Note: the PDK is modified. The flow below ran on ASAP7 with modified .lib files, in which the cells' delays, pin capacitances and power were randomly rescaled. The results are therefore not those of the original ASAP7. The other PDK files (.lef, .gds, wire RC) are unchanged.

$ cat config.mk
export PLATFORM = asap7
export DESIGN_NAME = reg_file_2r1w
export DESIGN_NICKNAME = d
export VERILOG_FILES = /design/src/rtl/reg_file_2r1w.sv
export SDC_FILE = /design/constraint.sdc
export NUM_CORES = 2
export LEC_CHECK = 0
export BUFFER_PORTS_ARGS = -buffer_cell BUFx2_ASAP7_75t_R
export CAP_MARGIN = 20
export CORE_AREA = 1 1 56.1 56.3
export CORNER = WC
export DETAILED_ROUTE_END_ITERATION = 6
export DIE_AREA = 0 0 57.1 57.3
export PLACE_DENSITY = 0.57
export SYNTH_ARGS = -nofsm -noshare
export SYNTH_HDL_FRONTEND = slang
export SYNTH_SLANG_ARGS = --single-unit
export WC_NLDM_LIB_FILES = /design/modified/asap7sc7p5t_AO_RVT_SS_nldm_211120.lib /design/modified/asap7sc7p5t_INVBUF_RVT_SS_nldm_220122.lib /design/modified/asap7sc7p5t_OA_RVT_SS_nldm_211120.lib /design/modified/asap7sc7p5t_SIMPLE_RVT_SS_nldm_211120.lib /design/modified/asap7sc7p5t_SEQ_RVT_SS_nldm_220123.lib
$ cat constraint.sdc
# times in ps, capacitances in fF
create_clock -name clk -period 680 [get_ports clk]
set_clock_uncertainty 5 [all_clocks]
set_input_delay 34 -clock clk [delete_from_list [all_inputs] [get_ports clk]]
set_output_delay 34 -clock clk [all_outputs]
set_load 5 [all_outputs]
$ cat src/rtl/reg_file_2r1w.sv
// rtl/reg_file_2r1w.sv - 32 x 32-bit register file, two combinational reads, one synchronous write
//
// Purpose:
//   Integer register file for the 5-stage pipeline. Two read ports (rs, rt) feed ID.
//   One write port is the storage end of the WB write bus. Register 0 always reads zero.
//   There is no internal read-after-write bypass. A read of the register being written
//   returns the old value until the edge. The WB forwarding mux outside handles that case.
//
// Ports:
//   clk            in   1       pipeline clock, rising-edge
//   reset_n        in   1       asynchronous active-low reset, clears all registers
//   RegWrite       in   1       write enable from WB
//   WriteRegister  in   ADDR_W  write address from WB
//   WriteData      in   DATA_W  write data from WB
//   rs             in   ADDR_W  read address, port 1
//   rt             in   ADDR_W  read address, port 2
//   ReadData1      out  DATA_W  reg[rs], combinational
//   ReadData2      out  DATA_W  reg[rt], combinational
//
// Optional feature, macro RF_DEBUG_PORT_EN:
//   DbgAddr        in   ADDR_W  observation-only read address
//   DbgData        out  DATA_W  reg[DbgAddr], combinational
//   WrCount        out  32      committed-write counter, wraps, cleared by reset

module reg_file_2r1w #(
  parameter int DATA_W   = 32,
  parameter int ADDR_W   = 5,
  parameter int NUM_REGS = 32
) (
  input  logic              clk,
  input  logic              reset_n,
  input  logic              RegWrite,
  input  logic [ADDR_W-1:0] WriteRegister,
  input  logic [DATA_W-1:0] WriteData,
  input  logic [ADDR_W-1:0] rs,
  input  logic [ADDR_W-1:0] rt,
  output logic [DATA_W-1:0] ReadData1,
  output logic [DATA_W-1:0] ReadData2
`ifdef RF_DEBUG_PORT_EN
  ,
  input  logic [ADDR_W-1:0] DbgAddr,
  output logic [DATA_W-1:0] DbgData,
  output logic [31:0]       WrCount
`endif
);

  logic [DATA_W-1:0] regBank [NUM_REGS];
  logic              wrEn;

  // A write to register 0 is discarded so that it can never hold a non-zero value.
  assign wrEn = RegWrite && (WriteRegister != '0);

  always_ff @(posedge clk or negedge reset_n) begin
    if (!reset_n) begin
      for (int i = 0; i < NUM_REGS; i++) begin
        regBank[i] <= '0;
      end
    end else if (wrEn) begin
      regBank[WriteRegister] <= WriteData;
    end
  end

  // Address 0 is forced to zero on the read side as well. Register 0 then reads zero
  // even before the first reset has cleared the array.
  assign ReadData1 = (rs == '0) ? '0 : regBank[rs];
  assign ReadData2 = (rt == '0) ? '0 : regBank[rt];

`ifdef RF_DEBUG_PORT_EN
  logic [31:0] wrCount;

  always_ff @(posedge clk or negedge reset_n) begin
    if (!reset_n) begin
      wrCount <= '0;
    end else if (wrEn) begin
      wrCount <= wrCount + 32'd1;
    end
  end

  assign DbgData = (DbgAddr == '0) ? '0 : regBank[DbgAddr];
  assign WrCount = wrCount;
`endif

endmodule

$ cat asap7_excerpts/config.mk
# Excerpt of asap7/config.mk
# The design's config.mk overrides what is set with ?=.
export DONT_USE_CELLS          = *x1p*_ASAP7* *xp*_ASAP7*
export DONT_USE_CELLS          += SDF* ICG*
export IO_PLACER_H             ?= M4
export IO_PLACER_V             ?= M5
export MIN_ROUTING_LAYER       ?= M2
export MIN_CLK_ROUTING_LAYER   ?= M4
export MAX_ROUTING_LAYER       ?= M7
$ cat asap7_excerpts/tech.lef
# Excerpt of asap7/lef/asap7_tech_1x_201209.lef
LAYER M2
  TYPE ROUTING ;
  DIRECTION HORIZONTAL ;
  WIDTH 0.018 ;
  PITCH 0.045 0.036 ;
END M2
LAYER M3
  TYPE ROUTING ;
  DIRECTION VERTICAL ;
  PITCH 0.036 ;
  WIDTH 0.018 ;
END M3
LAYER M4
  TYPE ROUTING ;
  DIRECTION HORIZONTAL ;
  PITCH 0.048 ;
  WIDTH 0.024 ;
END M4
LAYER M5
  TYPE ROUTING ;
  DIRECTION VERTICAL ;
  PITCH 0.048 ;
  WIDTH 0.024 ;
END M5
LAYER M6
  TYPE ROUTING ;
  DIRECTION HORIZONTAL ;
  PITCH 0.064 ;
  WIDTH 0.032 ;
END M6
LAYER M7
  TYPE ROUTING ;
  DIRECTION VERTICAL ;
  PITCH 0.064 ;
  WIDTH 0.032 ;
  TYPE ROUTING ;
  DIRECTION VERTICAL ;
END M7
# Excerpt of asap7/lef/asap7sc7p5t_28_R_1x_220121a.lef
SITE asap7sc7p5t
  CLASS CORE ;
  SIZE 0.054 BY 0.270 ;
END asap7sc7p5t
$ cat asap7_excerpts/setRC.tcl
# Excerpt of asap7/setRC.tcl
# Resistance in kohm and capacitance in fF, per um of wire. Final timing uses extracted values instead.
set_layer_rc -layer M2 -resistance 4.62311E-02 -capacitance 1.84542E-01
set_layer_rc -layer M3 -resistance 3.63251E-02 -capacitance 1.53955E-01
set_layer_rc -layer M4 -resistance 2.03083E-02 -capacitance 1.89434E-01
set_layer_rc -layer M5 -resistance 1.93005E-02 -capacitance 1.71593E-01
set_layer_rc -layer M6 -resistance 1.18619E-02 -capacitance 1.76146E-01
set_layer_rc -layer M7 -resistance 1.25311E-02 -capacitance 1.47030E-01
set_wire_rc -signal -resistance 3.23151E-02 -capacitance 1.73323E-01
set_wire_rc -clock -resistance 5.13971E-02 -capacitance 1.44549E-01
$ cat asap7_excerpts/modified/cells.lib
/* modified .lib: these are not the original PDK's values */
/* An excerpt, not the whole library; the values are the modified ones that the flow read. It holds,
   for a selection of cell families, the type with the most total area after synthesis. It also
   covers part of the worst setup path after layout. Some of that path's arcs have their delay
   table, with only the index points near the path's slews and loads. Of an arc's conditions, only
   those that set its delay on the path are kept. Further tables are examples, with their first few
   index points only. All files have the units and conditions of the first. Other cells, attributes
   and tables are omitted. */
/* /design/modified/asap7sc7p5t_AO_RVT_SS_nldm_211120.lib (modified) */
library (asap7sc7p5t_AO_RVT_SS_nldm_211120) {
  delay_model : table_lookup;
  capacitive_load_unit (1,ff);
  leakage_power_unit : "1pW";
  time_unit : "1ps";
  voltage_unit : "1V";
  nom_voltage : 0.63;
  lu_table_template (delay_template_7x7_x1) {
    variable_1 : input_net_transition;
    variable_2 : total_output_net_capacitance;
  }
  power_lut_template (power_template_7x7_x1) {
    variable_1 : input_transition_time;
    variable_2 : total_output_net_capacitance;
  }
  cell (AO21x1_ASAP7_75t_R) {
    area : 0.08748;
    leakage_power () {
      value : 1164.77;
    }
    pin (Y) {
      direction : output;
      function : "(A1 * A2) + (B)";
      internal_power () {
        related_pin : "B";
        when : "(!A1 * !A2)";
        rise_power (power_template_7x7_x1) {
          index_1 ("5, 10");
          index_2 ("0.72, 1.44");
          values ( \
            "0.0999066, 0.103184", \
            "0.0970126, 0.100417" \
          );
        }
      }
    }
    pin (A1) {
      direction : input;
      capacitance : 0.514506;
    }
    pin (A2) {
      direction : input;
      capacitance : 0.528252;
    }
    pin (B) {
      direction : input;
      capacitance : 0.529141;
    }
  }
  cell (AO33x2_ASAP7_75t_R) {
    area : 0.1458;
    pin (Y) {
      direction : output;
      function : "(A1 * A2 * A3) + (B1 * B2 * B3)";
      timing () {
        related_pin : "B3";
        timing_sense : positive_unate;
        timing_type : combinational;
        when : "(A1 * A2 * !A3 * B1 * B2)";
        cell_fall (delay_template_7x7_x1) {
          index_1 ("20, 40, 80");
          index_2 ("1.44, 2.88");
          values ( \
            "46.0114, 50.6575", \
            "50.1022, 54.7384", \
            "59.2938, 63.9153" \
          );
        }
      }
    }
    pin (A1) {
      direction : input;
      capacitance : 0.457158;
    }
    pin (A2) {
      direction : input;
      capacitance : 0.395074;
    }
    pin (A3) {
      direction : input;
      capacitance : 0.428775;
    }
    pin (B1) {
      direction : input;
      capacitance : 0.49015;
    }
    pin (B2) {
      direction : input;
      capacitance : 0.432394;
    }
    pin (B3) {
      direction : input;
      capacitance : 0.453133;
    }
  }
}
/* /design/modified/asap7sc7p5t_INVBUF_RVT_SS_nldm_220122.lib (modified) */
library (asap7sc7p5t_INVBUF_RVT_SS_nldm_211120) {
  lu_table_template (delay_template_7x7_x1) {
    variable_1 : input_net_transition;
    variable_2 : total_output_net_capacitance;
  }
  cell (BUFx2_ASAP7_75t_R) {
    area : 0.0729;
    leakage_power () {
      value : 1565.3;
    }
    pin (Y) {
      direction : output;
      function : "A";
      timing () {
        related_pin : "A";
        timing_sense : positive_unate;
        timing_type : combinational;
        cell_fall (delay_template_7x7_x1) {
          index_1 ("40, 80");
          index_2 ("1.44, 2.88, 5.76, 11.52");
          values ( \
            "30.3918, 33.9306, 39.9109, 50.8181", \
            "38.8254, 42.5988, 48.8092, 59.8906" \
          );
        }
      }
    }
    pin (A) {
      direction : input;
      capacitance : 0.643255;
    }
  }
  cell (INVx1_ASAP7_75t_R) {
    area : 0.04374;
    leakage_power () {
      value : 381.865;
    }
    pin (Y) {
      direction : output;
      function : "!A";
    }
    pin (A) {
      direction : input;
      capacitance : 0.654006;
    }
  }
  cell (INVx3_ASAP7_75t_R) {
    area : 0.0729;
    pin (Y) {
      direction : output;
      function : "!A";
      timing () {
        related_pin : "A";
        timing_sense : negative_unate;
        timing_type : combinational;
        cell_fall (delay_template_7x7_x1) {
          index_1 ("160, 320");
          index_2 ("23.04, 46.08");
          values ( \
            "68.0797, 97.1768", \
            "93.9225, 134.17" \
          );
        }
      }
    }
    pin (A) {
      direction : input;
      capacitance : 1.85565;
    }
  }
}
/* /design/modified/asap7sc7p5t_OA_RVT_SS_nldm_211120.lib (modified) */
library (asap7sc7p5t_OA_RVT_SS_nldm_211120) {
  lu_table_template (delay_template_7x7_x1) {
    variable_1 : input_net_transition;
    variable_2 : total_output_net_capacitance;
  }
  cell (OA211x2_ASAP7_75t_R) {
    area : 0.11664;
    leakage_power () {
      value : 1369.28;
    }
    pin (Y) {
      direction : output;
      function : "(A1 * B * C) + (A2 * B * C)";
      timing () {
        related_pin : "B";
        timing_sense : positive_unate;
        timing_type : combinational;
        when : "(A1 * A2 * C)";
        cell_fall (delay_template_7x7_x1) {
          index_1 ("80, 160");
          index_2 ("1.44, 2.88");
          values ( \
            "66.2317, 71.2567", \
            "87.6024, 93.131" \
          );
        }
      }
    }
    pin (A1) {
      direction : input;
      capacitance : 0.457043;
    }
    pin (A2) {
      direction : input;
      capacitance : 0.486217;
    }
    pin (B) {
      direction : input;
      capacitance : 0.368591;
    }
    pin (C) {
      direction : input;
      capacitance : 0.378908;
    }
  }
}
/* /design/modified/asap7sc7p5t_SIMPLE_RVT_SS_nldm_211120.lib (modified) */
library (asap7sc7p5t_SIMPLE_RVT_SS_nldm_211120) {
  lu_table_template (delay_template_7x7_x1) {
    variable_1 : input_net_transition;
    variable_2 : total_output_net_capacitance;
  }
  power_lut_template (power_template_7x7_x1) {
    variable_1 : input_transition_time;
    variable_2 : total_output_net_capacitance;
  }
  cell (AND2x2_ASAP7_75t_R) {
    area : 0.08748;
    leakage_power () {
      value : 1964.86;
    }
    pin (Y) {
      direction : output;
      function : "(A * B)";
      timing () {
        related_pin : "A";
        timing_sense : positive_unate;
        timing_type : combinational;
        cell_rise (delay_template_7x7_x1) {
          index_1 ("5, 10, 20");
          index_2 ("1.44, 2.88, 5.76");
          values ( \
            "36.8311, 44.2161, 57.2234", \
            "38.6871, 46.0685, 59.0849", \
            "42.0967, 49.4551, 62.4675" \
          );
        }
      }
    }
    pin (A) {
      direction : input;
      capacitance : 0.469871;
    }
    pin (B) {
      direction : input;
      capacitance : 0.514907;
    }
  }
  cell (NAND2x1_ASAP7_75t_R) {
    area : 0.08748;
    leakage_power () {
      value : 632.338;
    }
    pin (Y) {
      direction : output;
      function : "(!A) + (!B)";
      timing () {
        related_pin : "A";
        timing_sense : negative_unate;
        timing_type : combinational;
        cell_rise (delay_template_7x7_x1) {
          index_1 ("5, 10, 20");
          index_2 ("0.72, 1.44");
          values ( \
            "14.3414, 18.8888", \
            "15.9167, 20.5032", \
            "19.3061, 23.8648" \
          );
        }
      }
    }
    pin (A) {
      direction : input;
      capacitance : 0.91565;
    }
    pin (B) {
      direction : input;
      capacitance : 0.9152;
    }
  }
  cell (NOR2x1_ASAP7_75t_R) {
    area : 0.08748;
    leakage_power () {
      value : 1541.88;
    }
    pin (Y) {
      direction : output;
      function : "(!A * !B)";
      timing () {
        related_pin : "A";
        timing_sense : negative_unate;
        timing_type : combinational;
        cell_rise (delay_template_7x7_x1) {
          index_1 ("5, 10, 20");
          index_2 ("0.72, 1.44");
          values ( \
            "16.1759, 21.57", \
            "18.0691, 23.5032", \
            "21.3466, 26.8213" \
          );
        }
      }
      internal_power () {
        related_pin : "B";
        rise_power (power_template_7x7_x1) {
          index_1 ("5, 10, 20");
          index_2 ("0.72, 1.44");
          values ( \
            "0.279338, 0.283404", \
            "0.271849, 0.276725", \
            "0.265807, 0.269774" \
          );
        }
      }
    }
    pin (A) {
      direction : input;
      capacitance : 0.949607;
    }
    pin (B) {
      direction : input;
      capacitance : 0.965211;
    }
  }
  cell (OR3x1_ASAP7_75t_R) {
    area : 0.08748;
    leakage_power () {
      value : 1382;
    }
    pin (Y) {
      direction : output;
      function : "(A) + (B) + (C)";
      timing () {
        related_pin : "C";
        timing_sense : positive_unate;
        timing_type : combinational;
        cell_fall (delay_template_7x7_x1) {
          index_1 ("5, 10, 20");
          index_2 ("0.72, 1.44, 2.88");
          values ( \
            "48.741, 54.9833, 65.1894", \
            "50.04, 56.2884, 66.5132", \
            "52.3075, 58.5462, 68.7483" \
          );
        }
      }
    }
    pin (A) {
      direction : input;
      capacitance : 0.609589;
    }
    pin (B) {
      direction : input;
      capacitance : 0.567102;
    }
    pin (C) {
      direction : input;
      capacitance : 0.567681;
    }
  }
  cell (TIEHIx1_ASAP7_75t_R) {
    area : 0.04374;
    leakage_power () {
      value : 1.10595;
    }
    pin (H) {
      direction : output;
      function : "1";
    }
  }
}
/* /design/modified/asap7sc7p5t_SEQ_RVT_SS_nldm_220123.lib (modified) */
library (asap7sc7p5t_SEQ_RVT_SS_nldm_220123) {
  lu_table_template (delay_template_7x7) {
    variable_1 : input_net_transition;
    variable_2 : total_output_net_capacitance;
  }
  power_lut_template (passive_power_template_7x1) {
    variable_1 : input_transition_time;
  }
  cell (DFFASRHQNx1_ASAP7_75t_R) {
    area : 0.37908;
    leakage_power () {
      value : 3243.56;
    }
    pin (QN) {
      direction : output;
      function : "IQN";
      timing () {
        related_pin : "CLK";
        timing_sense : non_unate;
        timing_type : rising_edge;
        cell_rise (delay_template_7x7) {
          index_1 ("5, 10, 20");
          index_2 ("0.72, 1.44, 2.88");
          values ( \
            "62.5912, 69.3398, 80.5303", \
            "64.1201, 70.8808, 82.0681", \
            "67.2063, 73.9735, 85.1621" \
          );
        }
      }
    }
    pin (CLK) {
      direction : input;
      capacitance : 0.533798;
      internal_power () {
        when : "(!D * !RESETN * !SETN * !QN)";
        rise_power (passive_power_template_7x1) {
          index_1 ("5, 10");
          values ( \
            "0.337506, 0.335007" \
          );
        }
      }
    }
    pin (D) {
      direction : input;
      capacitance : 0.649208;
    }
    pin (RESETN) {
      direction : input;
      capacitance : 0.865951;
    }
    pin (SETN) {
      direction : input;
      capacitance : 1.26248;
    }
    ff (IQN,IQNN) {
      clear : "!SETN";
      clocked_on : "CLK";
      next_state : "!D";
      preset : "!RESETN";
    }
  }
}
# results with the modified .lib
# Word-level counts from Yosys, hierarchy flattened
# Index checks and enable logic that the tools add are counted.
# totals
regBits	1024
in_bits	50
out_inout_bits	64
# op_classes
n_lt_le_gt_ge	4
n_mux	11
bitwise	3
n_reduce_logical	5
# ops
cell	count
$bwmux W1024	1
$bmux W32 S5	2
$mux W32	7
$demux W32 S5	1
$ge A6 B6 Y1 const B	3
$not A5 Y6	3
$logic_not A5 Y1	2
$lt A6 B1 Y1 const B	1
$reduce_bool A5 Y1	1
$logic_and A1 B1 Y1	2

# Longest topological paths before layout
# depth
word_depth	6
ltp_mapped	9
ltp_nobuf	6

# Worst setup path after synthesis
# No wires, ideal clock.
# synth_path
kind	input-to-output
from	in rs[1]
to	out ReadData1[25]
arrival_time_ps	329.3
required_time_ps	641.0
slack_ps	311.7
path_stages	7
path_cell_list	BUFx3 -> BUFx6f -> BUFx3 -> OA211x2 -> OR3x1 -> AO33x2 -> OR3x1
# synth_between
elab_chain_len	5
word_cells_on_any_way	6
classes_between	mux (4); bitwise (1); reduce/logical (1)
# synth_rtl
element	line	source
from (decl)	35	input logic [ADDR_W-1:0] rs,
$not A5 Y6 (not written as such)	65	assign ReadData1 = (rs == '0) ? '0 : regBank[rs];
$bmux W32 S5	65	
$mux W32 (not written as such) (2 in series)	65	
$mux W32 (*)	65	
to (decl)	37	output logic [DATA_W-1:0] ReadData1,
# Mark *: on every way between the ends. The rest lies on a longest branch, timed or not. The select of a mux whose other input is x is not followed.

# Worst setup path in the final report
# layout_path
from	in rs[1]
to	out ReadData1[27]
# The elaborated chain is that of the path after synthesis.

# Use of the excerpt's cells after synthesis
# synth_cells_by_type
cell	count	area_um2
DFFASRHQNx1	992	376.047
AO21x1	1325	115.911
NOR2x1	1024	89.580
OA211x2	665	77.566
NAND2x1	683	59.749
BUFx2	567	41.334
OR3x1	318	27.819
AND2x2	302	26.419
INVx1	428	18.721
AO33x2	11	1.604
INVx3	1	0.073
TIEHIx1	1	0.044
types not in the excerpt (20)	555	70.392
total	6872	905.258

# Worst setup path after layout, arc by arc
# With extracted wires. A load is pins plus wire; the timer also models wire resistance, so a delay can differ from the table's value at that load.
# layout_launch
kind	input-to-output
port_arrival_ps	34.0
# layout_arcs
cell	pins	edges	input_wire_delay_ps	input_slew_ps	fanout	output_load_fF	cell_delay_ps	t_out_ps
BUFx8	A -> Y	rise -> rise	0.1	0.3	46	50.04	27.6	61.7
INVx3	A -> Y	rise -> fall	69.1	223.6	27	27.73	80.5	211.3
BUFx3	A -> Y	fall -> fall	9.8	111.8	27	24.64	64.2	285.3
OA211x2	B -> Y	fall -> fall	16.2	91.0	1	0.76	66.7	368.3
OR3x1	C -> Y	fall -> fall	0.1	17.7	1	1.00	54.2	422.5
AO33x2	B3 -> Y	fall -> fall	0.1	28.8	1	1.37	47.6	470.2
OR3x1	A -> Y	fall -> fall	0.2	18.6	1	2.76	63.7	534.1
BUFx2	A -> Y	fall -> fall	0.9	45.2	1	5.39	39.9	575.0
# layout_capture
arrival_time_ps	575.7
required_time_ps	641.0
slack_ps	65.3

# results with the modified .lib
==> results.toml <==
[worst_setup_path]
crit_path_start_kind = "input pin"
path_buf_inv = 4
path_common_cell = "OR3x1"
cp_max_fo = 46
worst-setup-path-type = "input pin to primary output"
cp_top_family = "buffers and inverters"
worstPathCellList = "BUFx8, INVx3, BUFx3, OA211x2, OR3x1, AO33x2, OR3x1, BUFx2"
cp_slowest_stage_delay_ps = 81
cpMaxStageDelayCell = "INVx3"
cp-end-kind = "primary output"
crit_arrival_ps = 576
required_ps = 641

[timing]
worstMarginPinSlew_ps = 355
rsz0062_at_grt = "false"
max_freq_ghz = 1.63
whs_ps = 13.3
max_slew_margin_pct = -11.0
fin_crit_ps = 615
hold_violations = 0
finalSetupViolCount = 0
maxSlewViolCount = 43
fin_setup_tns_ps = 0
post-route-period-util_pct = 90.4

[cells_and_area]
largest_register = "regBank"
syn_to_final_growth_pct = 7.75
final_cells = 8239
seq_area_um2 = 376
top_regs = "regBank: 992 flops"
num-fill-cells = 14100
diodes = 0
final_cell_mix = "AO21x1 (1325), NOR2x1 (1024), DFFASRHQNx1 (992), TIEHIx1 (992), NAND2x1 (683)"
final_common_cell = "AO21x1"
drive_gt1_share_pct = 20.5
multi_input_area_um2 = 457
nets = 7637
largest_reg_flops = 992

[route]
vias = 71300
ant_nets = 0
vias_per_cell = 8.65
dr.pass1.iters = 5
dr_wl_m3_um = 15100
drc = 0
routedWlPerCell_um = 3.53
m2_length_um = 10100
dr_wl_m4_um = 3100
routed_wl_um = 29100
highest_layer = "M5"
drtIter0Drc = 2135

[clocking]
clk_path_buf_depth = 3
post-cts-setup-buffers = 0
clock-sinks = 992
h-tree-depth = 2
cts_tree = "built"
clk_pin_slew_ps = 23
cts_root_buffer = "BUFx16f"
insertion_delay_ps = 107
cts-buffers-inserted = 50

[global_route]
gr-total-overflow = 0
grt_max_degree = 124
grt_pass1_wl_um = 40400
grt_usage_pct = 10.2
grt_pass1_vias = 59600

[placement]
dp_hpwl_um = 17100
gp_congestion = 0.580
dp_cells = 8076
io_buffers = 113

[power]
power_switching_mw = 1.58
p_sw_share_pct = 25.0
p_int_mw = 4.74
pwr_density_cell_mw_per_mm2 = 6490
comb_power_share_pct = 27.0
p_leak_nw = 6590
pwr-share-seq_pct = 48.0
vdd_drop_max_uv = 2950
power_frac_clock_pct = 25.0

[yosys]
synthCells = 6872
ys.warnings.count = 1
synthAdderAreaFrac_pct = 0
netlist_area_um2 = 905
ys_ff_latch = 992
yosys.area_share.simple_pct = 23.2
synth-compound-area-share_pct = 27.2
synth_cell_type_count = 32
ys_seq_area_share_pct = 41.5
avgSynthCellArea_um2 = 0.132
synth-xor-area-share_pct = 0
synth_comb_area_leader = "compound AO/OA/AOI/OAI gates"

[floorplanning]
die_w_um = 57.1
start_util_pct = 29.9
fp-row-count = 204
core-area_mm2 = 0.00303
dieArea_mm2 = 0.00327
ioPinCount = 114
dieHeight_um = 57.3

[worst_hold_path]
hold_path_class = "input pin to flop"

[status]
violations = "max-slew violations"
outcome = "finished with violations"

[flow_run]
maxCapViolCount = 0
-- cells in the mapped netlist, drive strengths merged --
cell | n | area, um^2
AND2 | 303 | 26.6
AND3 | 34 | 2.97
AND4 | 6 | 0.612
AO21 | 1325 | 116
AO22 | 7 | 0.919
AO221 | 73 | 10.6
AO222 | 1 | 0.175
AO32 | 55 | 6.42
AO33 | 11 | 1.60
AOI211 | 1 | 0.175
AOI22 | 26 | 3.79
AOI221 | 94 | 19.2
BUF | 701 | 53.7
DFFASRHQN | 992 | 376
INV | 430 | 18.9
NAND2 | 683 | 59.7
NOR2 | 1035 | 91.2
OA21 | 97 | 9.90
OA211 | 665 | 77.6
OAI21 | 2 | 0.233
OR2 | 4 | 0.350
OR3 | 318 | 27.8
OR4 | 8 | 0.816
TIEHI | 1 | 0.0437
-- cell type report --
type	instances	share of cell area, %
multi-input combinational	4748	46.8
sequential	992	38.6
tie	992	4.45
timing repair buffer	373	3.55
clock buffer	78	2.72
inverter	430	1.96
tap	614	1.84
clock inverter	12	0.132
-- cell families after synthesis --
| group | after synthesis |
|---|---|
| buffers and inverters | 1131 |
| other | 1 |
| AOI/OAI and AO/OA | 2357 |
| and+or+nand+nor | 2391 |
| DFF | 992 |
-- stage by stage --
step | cell area, um^2 | total power [mW] | setup slack (ps) | utilization (%)
floorplan | 949 | 4.54 | 312 | -
CTS | 975 | 6.32 | 95.1 | 32.2
global route | 975 | 6.47 | 60.4 | 32.2
detailed placement | 942 | 4.75 | 96.7 | 31.1
finish | 975 | 6.33 | 65.3 | 32.2
global placement | 942 | 4.74 | 91.9 | 31.1
-- final timing paths --
check                              from            end  slack [ps]  cells past startpoint
min in group asynchronous       reset_n   regBank[635]          27                      4
max                               rs[1]  ReadData1[27]          65                      8
max in group asynchronous       reset_n   regBank[848]         525                      4
min                        WriteData[7]   regBank[103]          13                      3
min reg2reg                regBank[808]   regBank[808]          90                      2
max reg2reg                regBank[205]   regBank[205]         505                      2
-- layer usage --
metal  vias up  track usage [%]
M6           0                0
M4         422             1.88
M2       41800             23.1
M5           0             1.70
M7           -                0
M1       23900                -
M3        5147             22.6
-- what timing repair did --
action	CTS	global route
hold buffers	72	0
setup endpoints to repair	0	0
endpoints found under the hold margin	1067	0
-- power by group through the flow --
stage	clock, mW	sequential (mW)	combinational, mW
final	1.58	3.04	1.71
after floorplan	0	3.03	1.51
after detailed placement	0	3.07	1.68
after global placement	0	3.07	1.67
after global routing	1.63	3.06	1.78
after CTS	1.59	3.04	1.70
-- worst reg2reg max path, stage delays in order, from the launching register on --
cell         delay (ps)
DFFASRHQNx1          95
NOR2x1               28
AO21x1               23
No activity file was read; power rests on OpenSTA's default activity.
